--- src/rtl/debounce_botoes_if.sv ---
// rtl/debounce_botoes_if.sv - button conditioning bundle: raw levels and enable in, debounced levels and press pulses out
//
// botoes_raw      raw, asynchronous, bouncing button levels
// on_off          enable; 0 suppresses pulse generation
// pulsos          registered one-cycle press pulses, one-hot or zero
// estavel         registered debounced level, 1 = pressed
// pulso_qualquer  registered OR of pulsos
interface debounce_botoes_if #(
    parameter int N_BOTOES = 4
);
    logic [N_BOTOES-1:0] botoes_raw;
    logic                on_off;
    logic [N_BOTOES-1:0] pulsos;
    logic [N_BOTOES-1:0] estavel;
    logic                pulso_qualquer;

    modport master (
        output botoes_raw,
        output on_off,
        input  pulsos,
        input  estavel,
        input  pulso_qualquer
    );

    modport slave (
        input  botoes_raw,
        input  on_off,
        output pulsos,
        output estavel,
        output pulso_qualquer
    );
endinterface

--- src/rtl/debounce_botoes.sv ---
// rtl/debounce_botoes.sv - 2-FF sync, per-button debounce FSM and one-hot press pulse for the password stage
//
// clk    system clock
// reset  asynchronous, active-high reset
// bus    debounce_botoes_if.slave: botoes_raw/on_off in, pulsos/estavel/pulso_qualquer out
module debounce_botoes #(
    parameter int N_BOTOES        = 4,
    parameter int DEBOUNCE_CYCLES = 1000000,
    parameter bit ACTIVE_LOW      = 1'b1
) (
    input  logic              clk,
    input  logic              reset,
    debounce_botoes_if.slave  bus
);
    localparam int                  CNT_W     = $clog2(DEBOUNCE_CYCLES);
    localparam logic [CNT_W-1:0]    CNT_MAX   = CNT_W'(DEBOUNCE_CYCLES - 1);
    localparam logic [CNT_W-1:0]    CNT_ONE   = CNT_W'(1);
    // Raw level of a released button; the sync chain resets to it so no
    // spurious press is seen coming out of reset.
    localparam logic [N_BOTOES-1:0] RAW_SOLTO = {N_BOTOES{ACTIVE_LOW}};

    typedef enum logic [1:0] {
        SOLTO,
        CONF_PRESS,
        PRESSIONADO,
        CONF_SOLTO
    } estado_t;

    logic [N_BOTOES-1:0] sync1_q;
    logic [N_BOTOES-1:0] sync2_q;
    logic [N_BOTOES-1:0] p;

    estado_t             estado_q  [N_BOTOES];
    estado_t             estado_d  [N_BOTOES];
    logic [CNT_W-1:0]    cnt_q     [N_BOTOES];
    logic [CNT_W-1:0]    cnt_d     [N_BOTOES];

    logic [N_BOTOES-1:0] req;
    logic [N_BOTOES-1:0] grant;
    logic [N_BOTOES-1:0] estavel_d;

    logic [N_BOTOES-1:0] pulsos_q;
    logic [N_BOTOES-1:0] estavel_q;
    logic                pulso_qualquer_q;

    // 1 = pressed, independent of board polarity
    assign p = sync2_q ^ RAW_SOLTO;

    always_comb begin
        req       = '0;
        estavel_d = '0;
        for (int i = 0; i < N_BOTOES; i++) begin
            estado_d[i] = estado_q[i];
            cnt_d[i]    = cnt_q[i];
            case (estado_q[i])
                SOLTO: begin
                    if (p[i]) begin
                        estado_d[i] = CONF_PRESS;
                        cnt_d[i]    = CNT_ONE;
                    end else begin
                        cnt_d[i]    = '0;
                    end
                end
                CONF_PRESS: begin
                    if (!p[i]) begin
                        // a bounce restarts the confirmation from scratch
                        estado_d[i] = SOLTO;
                        cnt_d[i]    = '0;
                    end else if (cnt_q[i] == CNT_MAX) begin
                        estado_d[i] = PRESSIONADO;
                        cnt_d[i]    = '0;
                        req[i]      = 1'b1;
                    end else begin
                        cnt_d[i]    = cnt_q[i] + CNT_ONE;
                    end
                end
                PRESSIONADO: begin
                    if (!p[i]) begin
                        estado_d[i] = CONF_SOLTO;
                        cnt_d[i]    = CNT_ONE;
                    end else begin
                        cnt_d[i]    = '0;
                    end
                end
                CONF_SOLTO: begin
                    if (p[i]) begin
                        estado_d[i] = PRESSIONADO;
                        cnt_d[i]    = '0;
                    end else if (cnt_q[i] == CNT_MAX) begin
                        estado_d[i] = SOLTO;
                        cnt_d[i]    = '0;
                    end else begin
                        cnt_d[i]    = cnt_q[i] + CNT_ONE;
                    end
                end
                default: begin
                    estado_d[i] = SOLTO;
                    cnt_d[i]    = '0;
                end
            endcase
            estavel_d[i] = (estado_d[i] == PRESSIONADO) || (estado_d[i] == CONF_SOLTO);
        end
    end

    // Isolate the lowest set request; losers are dropped, never queued.
    assign grant = req & (~req + N_BOTOES'(1));

    always_ff @(posedge clk or posedge reset) begin
        if (reset) begin
            sync1_q          <= RAW_SOLTO;
            sync2_q          <= RAW_SOLTO;
            pulsos_q         <= '0;
            estavel_q        <= '0;
            pulso_qualquer_q <= 1'b0;
            for (int i = 0; i < N_BOTOES; i++) begin
                estado_q[i] <= SOLTO;
                cnt_q[i]    <= '0;
            end
        end else begin
            sync1_q          <= bus.botoes_raw;
            sync2_q          <= sync1_q;
            pulsos_q         <= bus.on_off ? grant : '0;
            estavel_q        <= estavel_d;
            pulso_qualquer_q <= bus.on_off & (|req);
            for (int i = 0; i < N_BOTOES; i++) begin
                estado_q[i] <= estado_d[i];
                cnt_q[i]    <= cnt_d[i];
            end
        end
    end

    assign bus.pulsos         = pulsos_q;
    assign bus.estavel        = estavel_q;
    assign bus.pulso_qualquer = pulso_qualquer_q;
endmodule

--- src/flat_wrapper.sv ---
// flat-port wrapper written by rule: the top's interface ports become plain ports
module debounce_botoes_flat 
#(
    parameter int N_BOTOES        = 4,
    parameter int DEBOUNCE_CYCLES = 1000000,
    parameter bit ACTIVE_LOW      = 1'b1
)
  (clk, reset, bus_botoes_raw, bus_on_off, bus_pulsos, bus_estavel, bus_pulso_qualquer);
  debounce_botoes_if #(.N_BOTOES(N_BOTOES)) bus_i ();
  input  logic clk;
  input  logic reset;
  input wire logic [$bits(bus_i.botoes_raw)-1:0] bus_botoes_raw;
  input wire logic [$bits(bus_i.on_off)-1:0] bus_on_off;
  output wire logic [$bits(bus_i.pulsos)-1:0] bus_pulsos;
  output wire logic [$bits(bus_i.estavel)-1:0] bus_estavel;
  output wire logic [$bits(bus_i.pulso_qualquer)-1:0] bus_pulso_qualquer;
  assign bus_i.botoes_raw = bus_botoes_raw;
  assign bus_i.on_off = bus_on_off;
  assign bus_pulsos = bus_i.pulsos;
  assign bus_estavel = bus_i.estavel;
  assign bus_pulso_qualquer = bus_i.pulso_qualquer;
  debounce_botoes #(.N_BOTOES(N_BOTOES), .DEBOUNCE_CYCLES(DEBOUNCE_CYCLES), .ACTIVE_LOW(ACTIVE_LOW)) u_core (.clk(clk), .reset(reset), .bus(bus_i));
endmodule
--- config.mk ---
export PLATFORM = asap7
export DESIGN_NAME = debounce_botoes_flat
export DESIGN_NICKNAME = d
export VERILOG_FILES = /design/src/rtl/debounce_botoes_if.sv /design/src/rtl/debounce_botoes.sv /design/src/flat_wrapper.sv
export SDC_FILE = /design/constraint.sdc
export NUM_CORES = 1
export LEC_CHECK = 0
export BUFFER_PORTS_ARGS = -buffer_cell BUFx4_ASAP7_75t_R
export CORE_MARGIN = 1
export CORE_UTILIZATION = 40
export CORNER = WC
export CTS_CLUSTER_SIZE = 14
export DETAILED_ROUTE_END_ITERATION = 12
export GPL_TIMING_DRIVEN = 1
export MAX_ROUTING_LAYER = M5
export PLACE_DENSITY = 0.57
export SYNTH_ARGS = -nofsm -noshare
export SYNTH_HDL_FRONTEND = slang
export SYNTH_SLANG_ARGS = --single-unit
--- constraint.sdc ---
# times in ps, capacitances in fF
create_clock -name clk -period 765 [get_ports clk]
set_input_delay 0 -clock clk [delete_from_list [all_inputs] [get_ports clk]]
set_output_delay 0 -clock clk [all_outputs]
set_load 5 [all_outputs]
Word-level counts from Yosys, hierarchy flattened
Cells that the tools add are included.
- register bits after elaboration: 105
- logic and storage cells: 120
- $add $sub $neg: 5
- bitwise logic cells: 4
- mux-type cells: 65
- reduce and logical (&&, ||, !) cells: 9
- equal/unequal tests: 24
- operators with widths (operator ; number):
    one-hot mux 20 bit (4 select lines) ; 4
    two-way mux 20 bit ; 12
    adder 20 x 1 -> 20 bit, second input constant ; 4
    == test 20 bit, second input constant ; 4
    two-way mux 2 bit ; 24
    == test 2 bit, second input constant ; 16
    one-hot mux 2 bit (4 select lines) ; 4
    two-way mux 1 bit ; 20
    == test 2 x 1 -> 1 bit, second input constant ; 4
    zero test 2 bit ; 4
    inverter 4 bit ; 2
    adder 4 x 1 -> 4 bit, second input constant ; 1
    bitwise AND 4 bit ; 1
    logical OR 1 bit ; 4
    two-way mux 4 bit ; 1
    OR reduction 4 bit ; 1
    bitwise AND 1 bit ; 1

Depth between registers and ports, before layout
Gate-level depths: netlist (run 1).
- word-level depth: 8
- gate-level depth with buffers: 8

Least setup slack after synthesis (run 1)
OpenSTA, ideal clock, no wires.
- kind: register -> register
- start point: register u_core.cnt_q[40] (netlist name)
- end point: register u_core.cnt_q[57] (netlist name)
- arrival: 496.0 ps
- setup slack: 236.6 ps
- period minus slack after synthesis: 528.4 ps
- setup time: 32.5 ps
- data required time: 732.5 ps
- cell stages (with the launch flop): 8
- cell sequence: DFFASRHQNx1 > OR5x2 > OR5x2 > OR4x1 > BUFx6f > OAI21x1 > OA211x2 > BUFx6f
- RTL lines (element ; RTL line ; source):
    from (decl) ; debounce_botoes.sv:35 ; logic [CNT_W-1:0] cnt_q [N_BOTOES];
    from (signal, indexed assignment) ; debounce_botoes.sv:127 ; cnt_q[i] <= cnt_d[i];

==> metrics.yaml, run 1 <==
fillers: 917
whs_ps: 11.9
grt_pass1_wl_um: 1930
fin_crit_sh_pct: 73.0
grt_setup_unrepaired: "false"
grt_max_degree: 69
synth_ff_type: "DFFASRHQNx1"
crit_fanout: 8
first_global_vias: 4191
wl_per_cell_um: 1.64
final-setup-viol-count: 0
io_pins: 16
yosys-top-cells-count: "DFFASRHQNx1 (101), AND3x1 (60), NAND2x1 (54)"
syn_area_per_cell_um2: 0.155
cts-buffers-inserted: 9
finalHoldViolCount: 0
drtIter0Drc: 104
grt_overflow_total: 0
path_class: "reg2reg"
wirelength_um: 1140
place_congestion: 0.586
drt_first_pass_iters: 3
p_leak_nw: 767
drive_gt1_share_pct: 21.6
detailedPlacementHpwl_um: 787
cp-startpoint: "u_core.cnt_q[40]"
vias: 4470
drv_slew: 0
cts.clk_slew.worst_paths_ps: 45
cts.path.max_buffers: 2
yosysMostFrequentCell: "DFFASRHQNx1"
coreArea_um2: 177
fp.dieH_um: 15.4
run_status: "finished, final reports clean"
postSynthCellCount: 467
worstSkewPairLatency_ps: 98
synth_warnings: 1
rows: 49
drc: 0
worst_ep_arrival_time_ps: 629
ant_nets: 0
async_reset_ff_share_pct: 100
cp.required_ps: 835
end_kind: "flip-flop"
synth_area_leaders: "DFFASRHQNx1 (53%), AND3x1 (7.3%), NAND2x1 (6.5%), OR3x1 (3.4%), OAI21x1 (3.2%)"
hold_path.class: "in2reg"
post-route-min-period_ps: 559
dieArea_um2: 239
synth_seq_area_share_pct: 52.9
via_per_inst: 6.43
fmax_ghz: 1.79
ys_ff_latch: 101
final_area_um2: 82.6
finalSetupTns_ps: 0
cts.sinks: 101
yosys.area.top_type: "DFFASRHQNx1"
synth_top_area_share_pct: 52.9
worst_pin_slew_ps: 242
clock_skew_ps: 8.42
max_cap_viol_count: 0
h-tree-depth: 3
postCtsResizedCells: 0
cts_tree: "done"
netlist-cell-type-count: 31
min_from: "bus_botoes_raw[0]"
power_density_mw_per_mm2: 1820
cp-start-kind: "flip-flop"
syn-cell-area_um2: 72.4
start_util_pct: 40.8
peakVddDrop_mv: 0.924
nets: 600
clockRootBuffer: "BUFx4"
n_antenna_cell: 0
area_growth_pct: 14.2
dieWidth_um: 15.4
grt_use_total_pct: 7.86
r2r-start: "u_core.cnt_q[40]"
placed_area_um2: 79.4
numPortBuffers: 15
slew-limit-headroom_pct: 24.4
power by group:
part | total, mW | internal (mW) | switching (mW)
sequential | 0.0736 | 0.0719 | 0.00157
clock | 0.0638 | 0.0235 | 0.0403
combinational | 0.0129 | 0.00414 | 0.00818
metrics by stage:
step / setup WS, ps / total power [mW] / cells / util [%]
6_report: 206 / 0.150 / 695 / 46.6
5_1_grt: 191 / 0.157 / 695 / 46.6
4_1_cts: 203 / 0.152 / 694 / 46.6
3_5_place_dp: 210 / 0.0875 / 659 / 44.8
3_3_place_gp: 217 / 0.0873 / 659 / 44.8
2_1_floorplan: 130 / 0.0857 / 567 / -
flip-flops by register name (all words and copies together) (netlist names):
register                   count
u_core.cnt_q                  80
u_core.estado_q                8
u_core.sync1_q                 4
u_core.sync2_q                 4
u_core.bus.pulsos              4
u_core.bus.pulso_qualquer      1
routing by layer:
layer | routed length, um | track usage [%]
M6 | 0 | -
M4 | 48 | 1.58
M5 | 24 | 1.90
M7 | 0 | -
M2 | 501 | 14.2
M3 | 563 | 11.9
critical path: stages, from the launching register on:
cell and delay [ps]:
DFFASRHQNx1 125, OR5x2 103, OR5x2 109, OR4x1 99
XOR2x2 66, AND2x2 28
cell families (layout without fill, tap and decap cells):
logic type / count (synthesis) / count (layout) / share of synthesized area, %
other cells: 1 / 101 / 0.0604
compound gates: 41 / 41 / 6.59
xor+xnor: 17 / 17 / 3.79
buf+inv: 64 / 94 / 5.20
flops: 101 / 101 / 52.9
simple gates: 243 / 243 / 31.5
repair_timing:
item	4_1_cts	5_1_grt
setup buffers	0	0
hold endpoints to repair	71	1
endpoints found under the setup margin	0	0
hold buffers	20	1
cell usage in the layout (no fill, tap or decap), drive strengths merged:
cell type  Yosys  routed
DFFASRHQN    101     101
TIEHI          1     101
AND3          62      62
NAND2         54      54
BUF           22      47
INV           42      46
OR3           28      28
OAI21         20      20
OR4           19      19
OR2           18      18
AND2          16      16
OR5           15      15
AND4          13      13
XOR2          12      12
OA21          10      10
NOR2           9       9
OA211          8       8
XNOR2          5       5
NOR3           4       4
AND5           4       4
AOI21          1       1
NAND3          1       1
AO33           1       1
OA31           1       1
CKINVDC        0       1
final cells by class:
class                   count  area (um^2)  area share (%)
repair buffers             37         3.18            3.85
clock buffers              10         1.12            1.36
tie cells                 101         4.42            5.35
inverters                  42         1.88            2.28
multi-input cells         301         30.3            36.6
clock inverters             5        0.612           0.741
well taps                  98         2.86            3.46
flip-flops and latches    101         38.3            46.3
path summary, 6_finish.rpt:
path                                           to  cells after the start  slack, ps
worst max-delay path             u_core.cnt_q[56]                      5        206
worst min-delay path            u_core.sync1_q[0]                      5         12
worst max register to register   u_core.cnt_q[56]                      5        206
worst min register to register  u_core.sync2_q[0]                      1         67
max in group asynchronous       u_core.sync1_q[1]                      5        529
min in group asynchronous        u_core.cnt_q[17]                      4         21
Power figures use the tool's default switching activity.
==> run 2, diff against run 1 <==
Clock period 765 ps to 570 ps, I/O delays scaled along.
==> run 2 against run 1 <==
  * Worst setup slack got worse by 170 ps
  * Utilization increased by 0.67 points
  * Sequential power increased by 34%
  * Sequential share of layout area decreased by 0.65 points
  * Register-to-register slack got worse by 170 ps
  * Worst hold slack got worse by 2.0 ps
  * Non-clock buffer count increased by 15
  * Global-route usage increased by 0.19 points
==> metrics.yaml, run 2 (synthesized netlist as in run 1, its figures left out) <==
reg2reg_setup_slack_ps: 38
numPortBuffers: 15
rows: 49
dieWidth_um: 15.4
postCtsResizedCells: 0
grt_max_degree: 61
grt_use_total_pct: 8.05
drc: 0
cts.clk_slew.worst_paths_ps: 47
path_class: "reg2reg"
clockRootBuffer: "BUFx4"
grt_setup_unrepaired: "false"
area_growth_pct: 15.8
wirelength_um: 1160
h-tree-depth: 3
max_cap_viol_count: 0
nets: 615
hold_path.class: "in2async"
whs_ps: 9.87
n_antenna_cell: 0
wl_m2_um: 483
fmax_ghz: 1.88
cts.sinks: 101
drt_first_pass_iters: 3
coreArea_um2: 177
postCtsSetupRepairBufs: 0
wl_m4_um: 57
final-setup-viol-count: 0
finalHoldViolCount: 0
worstSkewPairLatency_ps: 99
slew-limit-headroom_pct: 26.5
dieArea_um2: 239
end_kind: "flip-flop"
cts_tree: "done"
via_per_inst: 6.41
most-common-layout-cells: "DFFASRHQNx1 (101), TIEHIx1 (101), AND3x1 (60)"
cp-start-kind: "flip-flop"
finalSetupTns_ps: 0
cts.path.max_buffers: 2
drv_slew: 0
post-route-min-period_ps: 532
drtIter0Drc: 56
fp.dieH_um: 15.4
first_global_vias: 4300
ant_nets: 0
fin_crit_sh_pct: 93.3
r2r-end: "u_core.cnt_q[56]"
power_density_mw_per_mm2: 2450
p_leak_nw: 790
crit_fanout: 8
start_util_pct: 40.8
clock_skew_ps: 7.96
r2r_cells: 5
io_pins: 16
route.m3.wl_um: 596
grt_pass1_wl_um: 1980
detailedPlacementHpwl_um: 819
reg.largest.list: "u_core.cnt_q x80, u_core.estado_q x8"
top_register: "u_core.cnt_q"
vias: 4560
r2r-start: "u_core.cnt_q[42]"
wl_per_cell_um: 1.63
highest_layer: "M5"
peakVddDrop_mv: 1.20
cp.required_ps: 640
run_status: "finished, final reports clean"
fillers: 943
worst_ep_arrival_time_ps: 601
drive_gt1_share_pct: 23.7
largest_reg_flops: 80
place_congestion: 0.606
grt_overflow_total: 0
ctsHoldBuffers: 21
cts-buffers-inserted: 9
worst_pin_slew_ps: 235
-- run 2: cell types whose count changed in the layout (fill, tap and decap cells not counted), sizes merged --
cell / previous run / this run
INV: 46 / 47
BUF: 47 / 62
-- run 2: how the worst max path moves through the flow --
stage | startpoint | endpoint | slack [ps] | cells past startpoint
floorplan | u_core.cnt_q[40] | u_core.cnt_q[57] | 42 | 7
global placement | u_core.cnt_q[42] | u_core.cnt_q[56] | 51 | 5
detailed placement | u_core.cnt_q[42] | u_core.cnt_q[56] | 46 | 5
CTS | u_core.cnt_q[42] | u_core.cnt_q[56] | 35 | 5
global route | u_core.cnt_q[43] | u_core.cnt_q[56] | 26 | 5
finish | u_core.cnt_q[42] | u_core.cnt_q[56] | 38 | 5
-- run 2: through the flow --
step	area [um^2]	setup slack [ps]	util [%]	power [mW]	cells
2_1_floorplan	76.7	41.6	-	0.115	567
3_3_place_gp	80.4	51.5	45.4	0.118	674
3_5_place_dp	80.4	46.2	45.4	0.118	674
4_1_cts	83.8	34.8	47.3	0.208	711
5_1_grt	83.8	26.2	47.3	0.214	711
6_report	83.8	38.3	47.3	0.205	711
-- run 2: report_power, final --
group | internal, mW | switching (mW) | total [mW]
Combinational | 0.00591 | 0.0115 | 0.0180
Sequential | 0.0964 | 0.00172 | 0.0983
Clock | 0.0318 | 0.0571 | 0.0890
Total | 0.134 | 0.0703 | 0.205
-- run 2: layout make-up --
class / count / area, um^2 / share of cell area (%)
Clock inverter: 6 / 0.758 / 0.905
Tap cell: 98 / 2.86 / 3.41
Clock buffer: 10 / 1.09 / 1.30
Tie cell: 101 / 4.42 / 5.27
Sequential cell: 101 / 38.3 / 45.7
Timing Repair Buffer: 52 / 4.24 / 5.06
Inverter: 42 / 1.88 / 2.24
Multi-Input combinational cell: 301 / 30.3 / 36.1
-- run 2: critical path: stages (launching register included) --
cell and delay (ps):
DFFASRHQNx1 113, OR5x2 90, OR5x2 106, OR4x1 99, XOR2x2 66, AND2x2 28
-- run 2: metal layers --
layer,global-route usage [%],vias to the layer above
M7,-,-
M6,-,0
M5,1.61,0
M4,1.74,15
M3,12.6,126
M2,14.2,2632
M1,-,1787
==> run 3, diff against run 2 <==
Settings changed: MAX_ROUTING_LAYER M5 to unset.
==> run 3 against run 2 <==
  * Worst hold slack worse by 7.4 ps
  * Sequential power hardly changed
  * Flip-flop and latch count is the same
  * Fmax decreased by 0.56%
  * Combinational power hardly changed
  * Clock skew increased by 1.2 ps
  * Die area unchanged
  * Clock-buffer cell count rose by 1
  * Total power down 0.59%
  * Clock power decreased by 2%
  * Critical path type unchanged
  * Largest cell class unchanged
  * Largest power group unchanged
==> metrics.yaml, run 3 (synthesized netlist as in run 1, its figures left out) <==
postCtsResizedCells: 0
largest_reg_flops: 80
vias: 4600
cp-start-kind: "flip-flop"
cts.sinks: 101
run_status: "finished, final reports clean"
clock_skew_ps: 9.14
io_pins: 16
cts.clk_slew.worst_paths_ps: 49
power_density_mw_per_mm2: 2440
grt_setup_unrepaired: "false"
wl_m2_um: 486
pre_cts_ws_ps: 46.0
critPathTopFamily: "simple AND/OR/NAND/NOR gates"
area_growth_pct: 15.5
finalHoldViolCount: 0
fin_crit_sh_pct: 93.8
post-route-min-period_ps: 535
hold_path.class: "in2async"
wl_m4_um: 60
start_util_pct: 40.8
n_antenna_cell: 0
wirelength_um: 1170
most-common-layout-cells: "DFFASRHQNx1 (101), TIEHIx1 (101), AND3x1 (60)"
first_global_vias: 4407
p_total_uw: 204
drc: 0
crit_chain: "OR5x2, OR5x2, OR4x1, XOR2x2, AND2x2"
ctsHoldBuffers: 21
route.m3.wl_um: 609
cp.required_ps: 640
via_per_inst: 6.47
drive_gt1_share_pct: 23.7
dieWidth_um: 15.4
cts-buffers-inserted: 9
detailedPlacementHpwl_um: 831
p_leak_nw: 789
fmax_ghz: 1.87
finalSetupTns_ps: 0
h-tree-depth: 3
end_kind: "flip-flop"
clockRootBuffer: "BUFx4"
reg.largest.list: "u_core.cnt_q x80, u_core.estado_q x8"
fin_ws_ps: 35.3
top_register: "u_core.cnt_q"
drtIter0Drc: 101
crit_fanout: 8
max_cap_viol_count: 0
wl_per_cell_um: 1.65
max_stage_delay_ps: 113
fp.dieH_um: 15.4
cts.path.max_buffers: 2
place_congestion: 0.566
dieArea_um2: 239
rows: 49
worst-path-buf-inv: 0
numPortBuffers: 15
crit_slowest_cell: "DFFASRHQNx1"
final-setup-viol-count: 0
worst_ep_arrival_time_ps: 605
slew-limit-headroom_pct: 25.7
grt_pass1_wl_um: 2010
worst_pin_slew_ps: 238
grt_overflow_total: 0
coreArea_um2: 177
path_class: "reg2reg"
cts_tree: "done"
cp_common_cell: "OR5x2"
drt_first_pass_iters: 4
postCtsSetupRepairBufs: 0
ant_nets: 0
nets: 615
peakVddDrop_mv: 0.947
drv_slew: 0
worstSkewPairLatency_ps: 100
grt_use_total_pct: 6.26
grt_max_degree: 60
## run 3: changes by cell type in the layout (fill, tap and decap cells not counted), sizes merged
cell / change
BUF: +1
CKINVDC: -1
## run 3: worst reg2reg max path, stage delays in order, from the launching register on
cell	delay [ps]
DFFASRHQNx1	113
OR5x2	90
OR5x2	107
OR4x1	100
XOR2x2	67
AND2x2	28
## run 3: cell type report
cell class | count | area (um^2)
well taps | 98 | 2.86
inverters | 42 | 1.88
clock buffers | 11 | 1.20
flip-flops and latches | 101 | 38.3
multi-input cells | 301 | 30.3
repair buffers | 52 | 4.24
clock inverters | 5 | 0.408
tie cells | 101 | 4.42
fillers | 898 | 93.6
## run 3: worst paths after layout
check / start / endpoint / depth (start not counted) / slack (ps)
worst min register to register: u_core.sync1_q[1] / u_core.sync2_q[1] / 1 / 58
worst max register to register: u_core.cnt_q[42] / u_core.cnt_q[56] / 5 / 35
min in group clk: bus_botoes_raw[3] / u_core.sync1_q[3] / 5 / 12
max in group asynchronous: reset / u_core.cnt_q[57] / 5 / 374
worst min-delay path: reset / u_core.cnt_q[72] / 4 / 2
worst max-delay path: u_core.cnt_q[42] / u_core.cnt_q[56] / 5 / 35
## run 3: per-stage QoR
step           cell area (um^2)  utilization, %  std cells  hold slack, ps
3_3_place_gp               80.4            45.4        674            18.5
3_5_place_dp               80.4            45.4        674            18.6
6_report                   83.6            47.2        711            2.48
2_1_floorplan              76.7               -        567           -18.9
4_1_cts                    83.6            47.2        711            6.76
5_1_grt                    83.6            47.2        711            4.46
## run 3: where the power goes
part	switching, mW	internal (mW)
combinational	0.0116	0.00591
sequential	0.00172	0.0964
clock	0.0548	0.0328
## run 3: routing by layer
metal  global-route usage [%]  up-vias  part of all wire (%)
M1                          -     1788                     -
M2                       14.1     2640                    41
M3                       13.0      153                    52
M4                       2.15       19                   5.1
M5                       1.27        0                   1.4
M6                          0        0                     0
M7                          0        -                     0
